**src/rtl/xor_share_sched_if.sv**
```systemverilog
// Request/grant/result bundle between two requesters and xor_share_sched.
// master = requester side, slave = scheduler side.
interface xor_share_sched_if #(
    parameter int unsigned WIDTH = 8
);
    logic             req0;
    logic [WIDTH-1:0] a0;
    logic [WIDTH-1:0] b0;
    logic             req1;
    logic [WIDTH-1:0] a1;
    logic [WIDTH-1:0] b1;
    logic             gnt0;
    logic             gnt1;
    logic             busy;
    logic             done;
    logic             done_id;
    logic [WIDTH-1:0] result;
    logic             parity;

    modport master (
        output req0, a0, b0, req1, a1, b1,
        input  gnt0, gnt1, busy, done, done_id, result, parity
    );

    modport slave (
        input  req0, a0, b0, req1, a1, b1,
        output gnt0, gnt1, busy, done, done_id, result, parity
    );
endinterface

```
**src/rtl/xor_share_sched.sv**
```systemverilog
// Round-robin scheduler streaming two requesters' operands LSB-first through one 1-bit XOR cell.
// Optional running-parity cell enabled by defining XOR_SHARE_SCHED_PARITY_EN.
module xor_share_sched #(
    parameter int unsigned WIDTH = 8
) (
    input logic               clk,
    input logic               rst,
    xor_share_sched_if.slave  bus
);
    localparam int unsigned IdxW = $clog2(WIDTH);
    localparam logic [IdxW-1:0] IdxLast = IdxW'(WIDTH - 1);

    typedef enum logic [1:0] {StIdle, StGrant, StRun, StDone} state_e;

    state_e            state_q, state_d;
    logic [IdxW-1:0]   idx_q, idx_d;
    logic              last_q, last_d;
    logic              id_q, id_d;
    logic [WIDTH-1:0]  a_sh_q, a_sh_d;
    logic [WIDTH-1:0]  b_sh_q, b_sh_d;
    logic [WIDTH-1:0]  result_q, result_d;
    logic              done_id_q, done_id_d;
    logic              sel;
    logic              xor_bit;
    logic              gnt0, gnt1, done;

    // The single shared XOR cell.
    assign xor_bit = a_sh_q[0] ^ b_sh_q[0];

    always_comb begin
        state_d   = state_q;
        idx_d     = idx_q;
        last_d    = last_q;
        id_d      = id_q;
        a_sh_d    = a_sh_q;
        b_sh_d    = b_sh_q;
        result_d  = result_q;
        done_id_d = done_id_q;
        sel       = 1'b0;
        gnt0      = 1'b0;
        gnt1      = 1'b0;
        done      = 1'b0;
        unique case (state_q)
            StIdle: begin
                if (bus.req0 || bus.req1) begin
                    sel     = (bus.req0 && bus.req1) ? ~last_q : bus.req1;
                    id_d    = sel;
                    a_sh_d  = sel ? bus.a1 : bus.a0;
                    b_sh_d  = sel ? bus.b1 : bus.b0;
                    state_d = StGrant;
                end
            end
            StGrant: begin
                gnt0    = ~id_q;
                gnt1    = id_q;
                last_d  = id_q;
                idx_d   = '0;
                state_d = StRun;
            end
            StRun: begin
                // Result bits enter the vacated top of the A register, so after WIDTH shifts
                // the A register holds the full result.
                a_sh_d = {xor_bit, a_sh_q[WIDTH-1:1]};
                b_sh_d = b_sh_q >> 1;
                idx_d  = idx_q + 1'b1;
                if (idx_q == IdxLast) begin
                    result_d  = a_sh_d;
                    done_id_d = id_q;
                    state_d   = StDone;
                end
            end
            StDone: begin
                done    = 1'b1;
                state_d = StIdle;
            end
            default: state_d = StIdle;
        endcase
    end

    always_ff @(posedge clk or posedge rst) begin
        if (rst) begin
            state_q   <= StIdle;
            idx_q     <= '0;
            last_q    <= 1'b1;
            id_q      <= 1'b0;
            a_sh_q    <= '0;
            b_sh_q    <= '0;
            result_q  <= '0;
            done_id_q <= 1'b0;
        end else begin
            state_q   <= state_d;
            idx_q     <= idx_d;
            last_q    <= last_d;
            id_q      <= id_d;
            a_sh_q    <= a_sh_d;
            b_sh_q    <= b_sh_d;
            result_q  <= result_d;
            done_id_q <= done_id_d;
        end
    end

`ifdef XOR_SHARE_SCHED_PARITY_EN
    logic par_acc_q, par_acc_d;
    logic parity_q, parity_d;

    always_comb begin
        par_acc_d = par_acc_q;
        parity_d  = parity_q;
        if (state_q == StGrant) begin
            par_acc_d = 1'b0;
        end else if (state_q == StRun) begin
            par_acc_d = par_acc_q ^ xor_bit;
            if (idx_q == IdxLast) begin
                parity_d = par_acc_d;
            end
        end
    end

    always_ff @(posedge clk or posedge rst) begin
        if (rst) begin
            par_acc_q <= 1'b0;
            parity_q  <= 1'b0;
        end else begin
            par_acc_q <= par_acc_d;
            parity_q  <= parity_d;
        end
    end

    assign bus.parity = parity_q;
`else
    assign bus.parity = 1'b0;
`endif

    assign bus.gnt0    = gnt0;
    assign bus.gnt1    = gnt1;
    assign bus.done    = done;
    assign bus.busy    = (state_q != StIdle);
    assign bus.done_id = done_id_q;
    assign bus.result  = result_q;
endmodule

```
**src/flat_wrapper.sv**
```systemverilog
// flat-port wrapper written by rule: the top's interface ports become plain ports
module xor_share_sched_flat 
#(
    parameter int unsigned WIDTH = 8
)
  (clk, rst, bus_req0, bus_a0, bus_b0, bus_req1, bus_a1, bus_b1, bus_gnt0, bus_gnt1, bus_busy, bus_done, bus_done_id, bus_result, bus_parity);
  xor_share_sched_if #(.WIDTH(WIDTH)) bus_i ();
  input logic clk;
  input logic rst;
  input wire logic [$bits(bus_i.req0)-1:0] bus_req0;
  input wire logic [$bits(bus_i.a0)-1:0] bus_a0;
  input wire logic [$bits(bus_i.b0)-1:0] bus_b0;
  input wire logic [$bits(bus_i.req1)-1:0] bus_req1;
  input wire logic [$bits(bus_i.a1)-1:0] bus_a1;
  input wire logic [$bits(bus_i.b1)-1:0] bus_b1;
  output wire logic [$bits(bus_i.gnt0)-1:0] bus_gnt0;
  output wire logic [$bits(bus_i.gnt1)-1:0] bus_gnt1;
  output wire logic [$bits(bus_i.busy)-1:0] bus_busy;
  output wire logic [$bits(bus_i.done)-1:0] bus_done;
  output wire logic [$bits(bus_i.done_id)-1:0] bus_done_id;
  output wire logic [$bits(bus_i.result)-1:0] bus_result;
  output wire logic [$bits(bus_i.parity)-1:0] bus_parity;
  assign bus_i.req0 = bus_req0;
  assign bus_i.a0 = bus_a0;
  assign bus_i.b0 = bus_b0;
  assign bus_i.req1 = bus_req1;
  assign bus_i.a1 = bus_a1;
  assign bus_i.b1 = bus_b1;
  assign bus_gnt0 = bus_i.gnt0;
  assign bus_gnt1 = bus_i.gnt1;
  assign bus_busy = bus_i.busy;
  assign bus_done = bus_i.done;
  assign bus_done_id = bus_i.done_id;
  assign bus_result = bus_i.result;
  assign bus_parity = bus_i.parity;
  xor_share_sched #(.WIDTH(WIDTH)) u_core (.clk(clk), .rst(rst), .bus(bus_i));
endmodule
```
**config.mk**
```make
export PLATFORM = ihp-sg13g2
export DESIGN_NAME = xor_share_sched_flat
export DESIGN_NICKNAME = d
export VERILOG_FILES = /design/src/rtl/xor_share_sched_if.sv /design/src/rtl/xor_share_sched.sv /design/src/flat_wrapper.sv
export SDC_FILE = /design/constraint.sdc
export NUM_CORES = 1
export LEC_CHECK = 0
export BUFFER_PORTS_ARGS = -buffer_cell sg13g2_buf_2
export CORE_UTILIZATION = 57
export CTS_CLUSTER_SIZE = 7
export DETAILED_ROUTE_END_ITERATION = 7
export GPL_TIMING_DRIVEN = 0
export HOLD_SLACK_MARGIN = 0.06
export PLACE_DENSITY_LB_ADDON = 0.25
export SYNTH_ARGS = -nofsm -noshare
export SYNTH_HDL_FRONTEND = slang
export SYNTH_SLANG_ARGS = --single-unit
```
**constraint.sdc**
```tcl
create_clock -name clk -period 2.9 [get_ports clk]
set_input_delay 0.145 -clock clk [delete_from_list [all_inputs] [get_ports clk]]
set_output_delay 0.145 -clock clk [all_outputs]
set_load 0.01 [all_outputs]
```
==> metrics list, run 1 <==
* Type of the worst setup path: reg -> out
- The final route contains approximately 1.6k vias.
* Sequential cell fraction of total power: between 50 and 60%
- Clock latency on the worst-skew pair: 0.21 ns
- The smallest clock period supported by the final layout is computed as around 1.6 ns.
- Number of max-fanout violations in the final report: 0
* Seq/Total Area, Yosys: between 50% and 60%
- Source of the worst register-to-register timing path: u_core.state_q[1]
- X dimension of the die: about 110 um
* Yosys warns: 1
- Post-Syn Nets: 209
- Internal Dissipation: about 1.2 mW
* Worst-case vdd ir drop: ~4.3 mV
- In this run the most critical hold path is launched from bus_a0[1].
- For this block, the initial DRC count from the detailed router was 117.
- Worst relative slew slack: 90.9%
* Number of buffers added for setup after CTS: 0
- Cell count after synthesis: about 170
- Net total in the final layout: around 280
* Net switching fraction of the power: 27.7%
- Post-detailed-route wirelength per cell: 27.5 um
* Slowest cell on the critical path: sg13g2_dfrbpq_1
* Placer's final routability congestion estimate: around 0.55
* Storage element area: approximately 0.0016 mm^2
* Setup ws final: about 1.3 ns
* Portion of total power attributed to the clock network: 12.3%
- The tightest min-delay check is of the in -> reg type.
* Detailed-route vias per instance: 6.41
* Effective utilization at floorplan: between 60% and 70%
* # diodes: 0
* Endpoint of the worst-slack reg-to-reg timing path: u_core.b_sh_q[7]
* DRC violations left: 0
- The tree is rooted in a sg13g2_buf_4.
- Die Area: approximately 0.012 mm^2
- STA classifies the critical path startpoint as a flip-flop.
* Maximum number of pins on one net before global-route repair: 9
* TNS Setup: 0 ns
* Layout overhead on the synthesized area: 22.3%
- Net switching power figure: between 400 and 500 uW
- Required arrival time at the worst endpoint: around 2.8 ns
- In the final layout, the multi-input gates occupy 0.00118 mm^2.
- Ys flop type: sg13g2_dfrbpq_1
- Register-to-Register Setup Slack: 1.49 ns
- After Yosys synthesis, and, or, nand and nor cells account for roughly 16% of the synthesized area.
- Combinational logic burns 31.9% of the power.
* Clock-pin slew on the worst setup and hold paths: ~0.040 ns
- Of the post-synthesis cell area, the part taken by muxes is approximately 6%.
- During I/O placement, the number of pins put on the boundary was 50.
* Path depth of the worst reg2reg path: 8
* Synth unique cells: 27
- Global router's overall resource usage: under 10%
* Setup repair after global routing missed its margin: false
- The number of gates resized after CTS was 0.
* Final count of hold timing violations: 0
* H-Tree Depth: 3
- Final clock skew: approximately 0.0058 ns
* First-pass detailed-route iteration total: 4
- The number of antenna violations at the first check in global routing came to 0.
* CP Launch Point: u_core.state_q[1]
- The library cell used most frequently in the layout, excluding fill and tap cells, is sg13g2_buf_2.
* TritonCTS clock tree: built
* Transition at the pin with the smallest max-transition slack: around 0.23 ns
* First-pass GRT wire length: 11000 um
* Count of input and output buffers: 47
* Clock buffers created by TritonCTS: 9
- Commonest cells after routing, fill and taps aside: 49 x sg13g2_buf_2, 32 x sg13g2_dfrbpq_1, 24 x sg13g2_buf_1
* Crit-path most repeated cell: sg13g2_buf_1
* Well-tap cell count: 0
* Sum of net half-perimeters after detailed placement: roughly 5600 um
- The synthesized design contains 32 register bits.
- Setup Viol. Count Final: 0
- Max frequency: around 630 MHz
* Maximum buffer depth of the clock tree: 2
- Dividing total power by cell area gives a power density of approximately 460 mW/mm^2.
- Across the run, the number of max-cap violations was 0.
- The worst setup path is captured at an output port.
- The die is between 100 and 150 um tall.
* Grt ovf: 0
* Slowest stage delay, CP: ~0.25 ns
- Count of hold buffers inserted by post-cts repair: 0
* Rows: 18
- Post-synthesis instance area: approximately 0.003 mm^2
- Fraction of the mapped netlist area in compound gates: 16.0%
- Leakage component of the power: 101 nW
- In the finished design, the share of the clock period the worst path needs comes to a little over half.
* Signal arrival time at the worst endpoint: between 1 and 1.5 ns
* Core area: 0.00493 mm^2
- Counting every sink on the clock net gives 32.
* Peak fanout along the critical path: 8
* Remaining antenna violation count: 0
- Avg Cell Area, Syn: about 18 um^2
* Placement-stage worst setup slack: around 1.5 ns
- Of the total synthesized cell area, the portion taken by XOR and XNOR cells is less than 1%.
- Terminating pin of the worst hold path: u_core.a_sh_q[1]
* Status: finished, final reports clean
* Share of layout cells above drive strength 1: between 20% and 30%
- Filler Cell Count: approximately 210
- Dominant combinational cell family by area after synthesis: compound AO/OA/AOI/OAI gates
- Detailed Route WL: 6770 um
- The final count of pins violating max slew was 0.
* Number of global-route vias before repair: 1607
- Worst hold stages: 3
* CP cell instances: inv_1 -> buf_2 -> buf_1 -> buf_1 -> buf_1 -> and3_1 -> buf_2
-- registers in the layout, summed over array words and instances (netlist names) --
name	count
u_core.state_q	2
u_core.id_q	1
u_core.b_sh_q	8
u_core.idx_q	3
u_core.bus.done_id	1
u_core.a_sh_q	8
u_core.bus.result	8
u_core.last_q	1
-- how the worst max path moves through the flow --
stage	endpoint	slack (ns)	cells past startpoint
CTS	bus_gnt1	1.32	7
global placement	u_core.b_sh_q[5]	1.76	2
global route	bus_gnt1	1.20	7
floorplan	u_core.a_sh_q[0]	1.99	1
detailed placement	u_core.b_sh_q[7]	1.53	8
finish	bus_gnt1	1.31	7
-- power by group through the flow --
| stage | logic (mW) | clock network (mW) | registers [mW] |
|---|---|---|---|
| after floorplan | 0.361 | 0 | 0.947 |
| after global placement | 0.485 | 0 | 0.958 |
| after detailed placement | 0.546 | 0 | 0.970 |
| after CTS | 0.549 | 0.215 | 0.965 |
| after global routing | 0.612 | 0.233 | 0.980 |
| final | 0.549 | 0.212 | 0.963 |
-- worst max-delay path: cells and delay by family (launching register included) --
family                 cells  cell delay [ns]
buffers and inverters      6             0.81
DFF                        1             0.25
and+or+nand+nor            1             0.16
-- metal layers --
| layer | routed length, um | track usage, % | vias to the layer above |
|---|---|---|---|
| Metal1 | - | - | 793 |
| Metal2 | 3340 | 22.8 | 695 |
| Metal3 | 2760 | 12.1 | 90 |
| Metal4 | 665 | 0.725 | 0 |
| Metal5 | 0 | 0 | - |
-- kinds of logic (layout without fill, tap and decap cells) --
logic type / count (synthesis) / after routing
compound gates: 41 / 41
other cells: 1 / 1
simple gates: 53 / 53
xor+xnor: 2 / 2
buf+inv: 34 / 107
mux: 10 / 10
flops: 32 / 32
-- cell type report --
class,count,share of cell area (%)
Tie cell,1,0.195
Buffer,15,4.92
Timing Repair Buffer,64,14.8
Multi-Input combinational cell,106,31.8
Inverter,19,2.78
Clock buffer,9,3.51
Sequential cell,32,42.1
-- Yosys cell counts, drive strengths merged, types with 3 or more instances --
| library cell | number | share of area (%) |
|---|---|---|
| nor3 | 19 | 5.9 |
| and2 | 18 | 5.4 |
| nand2 | 3 | 0.83 |
| nand2b | 3 | 0.89 |
| buf | 15 | 6.0 |
| a22oi | 15 | 5.3 |
| inv | 19 | 3.4 |
| dfrbpq | 32 | 51 |
| nor2 | 4 | 1.1 |
| mux2 | 10 | 6.0 |
| a221oi | 15 | 7.1 |
| o21ai | 7 | 2.1 |
-- metrics by stage --
step                power (mW)  cell area [um^2]  instances  utilization, %  hold slack (ns)
finish                    1.72              3730        246            75.6            0.171
global route              1.82              3730        246            75.6            0.151
global placement          1.44              3470        220            70.4            0.289
detailed placement        1.52              3600        237            72.9            0.303
CTS                       1.73              3730        246            75.6            0.162
floorplan                 1.31              3050        173               -            0.279
Note: power is estimated with default switching activity, not from simulation.
==> run 2: changes to the inputs <==
--- a/config.mk
+++ b/config.mk
@@ -6,7 +6,7 @@
 export NUM_CORES = 1
 export LEC_CHECK = 0
 export BUFFER_PORTS_ARGS = -buffer_cell sg13g2_buf_2
-export CORE_UTILIZATION = 57
+export CORE_UTILIZATION = 53
 export CTS_CLUSTER_SIZE = 7
 export DETAILED_ROUTE_END_ITERATION = 7
 export GPL_TIMING_DRIVEN = 0
==> constraint.sdc (replaced) <==
create_clock -name clk -period 1.63 [get_ports clk]
set_input_delay 0.0815 -clock clk [delete_from_list [all_inputs] [get_ports clk]]
set_output_delay 0.0815 -clock clk [all_outputs]
set_load 0.01 [all_outputs]
==> run 2 against run 1 <==
Routed wire length decreased by 2.5%. Utilization decreased by 6.7 points. Final cell count unchanged. Non-clock buffer count unchanged. Combinational power increased by 76%. Sequential share of layout area unchanged. Critical endpoint unchanged. Largest cell class unchanged. Largest power group unchanged.
==> metrics list, run 2 (same netlist as run 1, synthesis figures left out) <==
* Status: finished, final reports clean
* Maximum number of pins on one net before global-route repair: 9
- Setup Viol. Count Final: 0
* X dimension of the die: ~110 um
- In this run the worst hold path is classified as in -> reg.
- The worst setup path is launched from a flip-flop.
* Net total in the final layout: between 200 and 300
- Path depth of the worst reg2reg path: 8
- Height of the chip: ~110 um
- Die Area: between 0.01 and 0.015 mm^2
* Number of buffers added for setup after CTS: 0
- Once the clock tree was built, the resizer swapped 0 gates to a different size.
- Clock tree synthesis selected as its root buffer the cell sg13g2_buf_4.
- Routability-driven placement finished with a final weighted congestion of between 0.5 and 0.6.
* First-pass detailed-route iteration total: 4
* Total area of multi-input combinational cells: between 0.001 and 0.0015 mm^2
* Hold Crit Start: bus_a0[0]
* # diodes: 0
- The startpoint identified for the worst register-to-register timing path is u_core.state_q[1].
- In this run the register-to-register setup slack is 0.25 ns.
- Number of antenna violations at the first check in global routing: 0
- Peak fanout along the critical path: 8
* Worst-case vdd ir drop: between 5 and 6 mV
- Max frequency: a little under 700 MHz
- Relative to the synthesized area, the layout overhead comes to 22.3%.
- Sum of net half-perimeters after detailed placement: around 5300 um
- Number of global-route vias before repair: around 1.6k
- Setup repair after global routing left no endpoint under its margin.
- Global routing consumed, over all layers together, about 8% of the routing resources.
- The critical path goes through inv_1 -> buf_2 -> buf_1 -> buf_1 -> buf_1 -> and3_1 -> buf_2.
- Worst hold stages: 3
* Storage element area: roughly 0.0016 mm^2
* Transition at the pin with the smallest max-transition slack: 0.253 ns
- Dividing the detail-routed wire length by the instance count gives between 20 and 30 um.
- On the worst path, the slowest cell contributes a delay of 0.24 ns.
- Row generation in the floorplan step produced 19 rows.
- The number of failing hold endpoints at the final stage came to 0.
* First-iteration detailed-routing DRC count: 135
- Signal arrival time at the worst endpoint: approximately 1.4 ns
- Detailed-route vias per instance: between 6 and 7
- Number of max-fanout violations in the final report: 0
* Endpoint of the worst-slack reg-to-reg timing path: u_core.b_sh_q[7]
- Remaining antenna violation count: 0
* Filler Cell Count: 274
- In this run the tightest slew margin relative to its limit is ~90%.
* Share of layout cells above drive strength 1: 27.2%
* First-pass GRT wire length: between 10000 and 15000 um
* Final count of pins violating max slew: 0
- Data on the critical path is required at its endpoint by 1.55 ns.
- Terminating pin of the worst hold path: u_core.a_sh_q[0]
- The clock net in this run drives a total of 32 sinks.
- In this run, CTS created clock tree buffers numbering 9.
- Input and output buffers added on the ports amount to 47.
* Count of buffer and inverter cells on the critical path: 6
- The tool flagged a number of max-cap violations equal to 0.
- The largest individual stage delay along the critical path comes from the cell sg13g2_dfrbpq_1.
* Grt ovf: 0
- Pwr/cell area: about 820 mW/mm^2
- Type of the worst setup path: reg -> out
- The cell family contributing the most delay on the critical path is buffers and inverters.
* Total via count after detailed routing: 1529
- Maximum buffer depth of the clock tree: 2
* Leakage component of the power: ~130 nW
* Core area: 0.00541 mm^2
- Ports placed on the boundary: 50
- Most common cell after layout, fill and taps aside: sg13g2_buf_2
* Post-route clock period utilization: between 90% and 100%
- For this configuration, the core starts out at a cell density of ~56%.
- Clock-pin slew was measured on the worst setup and hold paths at 0.04 ns.
* Clock latency on the worst-skew pair: 0.21 ns
- Detailed Route WL: approximately 6600 um
- In the layout the commonest cells are 49 x sg13g2_buf_2, 32 x sg13g2_dfrbpq_1, 24 x sg13g2_buf_1.
- By instance count, the cell type seen most on the critical path is sg13g2_buf_1.
- The H-tree generated during clock tree synthesis spans 3 levels.
- For this design, the CTS-stage hold fixing added 0 buffers.
- TritonCTS built the clock tree.
* Final worst path period need: around 1.5 ns
- Final clock skew: 0.00690 ns
* TNS Setup: 0 ns
* Share of the core filled with cells in the final layout: between 60 and 70%
- DRC violations left: 0
- The worst setup path is captured at an output port.
* Well-tap cell count: 0
-- run 2: cell counts in the layout (fill, tap and decap cells not counted) --
No cell type changed its count.
-- run 2: routing by layer --
| layer | GRT usage, % | routed length [um] | up-vias |
|---|---|---|---|
| Metal1 | - | - | 787 |
| Metal2 | 20.6 | 3450 | 678 |
| Metal3 | 11.6 | 2770 | 64 |
| Metal4 | 0.236 | 378 | 0 |
| Metal5 | 0 | 0 | - |
-- run 2: power breakdown --
| part | internal [mW] | switching [mW] | total [mW] |
|---|---|---|---|
| Sequential | 1.56 | 0.152 | 1.71 |
| Combinational | 0.461 | 0.503 | 0.965 |
| Clock | 0.202 | 0.176 | 0.377 |
| Total | 2.22 | 0.831 | 3.05 |
-- run 2: cell type report --
cell class                      instances  share of cell area (%)
Sequential cell                        32                    42.1
Multi-Input combinational cell        106                    31.8
Timing Repair Buffer                   64                    14.8
Buffer                                 15                    4.92
Clock buffer                            9                    3.51
Inverter                               19                    2.78
Tie cell                                1                   0.195
-- run 2: worst min-delay path, cell delays in order --
cell	delay, ns
sg13g2_buf_2	0.06
sg13g2_a22oi_1	0.07
sg13g2_a221oi_1	0.07
-- run 2: how the worst max path moves through the flow --
stage	start	endpoint	slack, ns	cells after the start
2_1_floorplan	u_core.state_q[1]	u_core.b_sh_q[7]	0.73	6
3_3_place_gp	rst	u_core.last_q	0.55	2
3_5_place_dp	u_core.state_q[1]	u_core.b_sh_q[7]	0.25	8
4_1_cts	u_core.state_q[1]	bus_gnt1	0.15	7
5_1_grt	u_core.state_q[1]	bus_gnt1	0.03	7
6_report	u_core.state_q[1]	bus_gnt1	0.16	7
-- run 2: stage by stage --
stage / hold WS [ns] / total power [mW] / worst slack [ns] / instance area, um^2 / cells
2_1_floorplan: 0.245 / 2.33 / 0.727 / 3050 / 173
3_3_place_gp: 0.291 / 2.57 / 0.552 / 3470 / 220
3_5_place_dp: 0.300 / 2.69 / 0.249 / 3600 / 237
4_1_cts: 0.0955 / 3.07 / 0.149 / 3730 / 246
5_1_grt: 0.0990 / 3.23 / 0.0305 / 3730 / 246
6_report: 0.104 / 3.05 / 0.160 / 3730 / 246
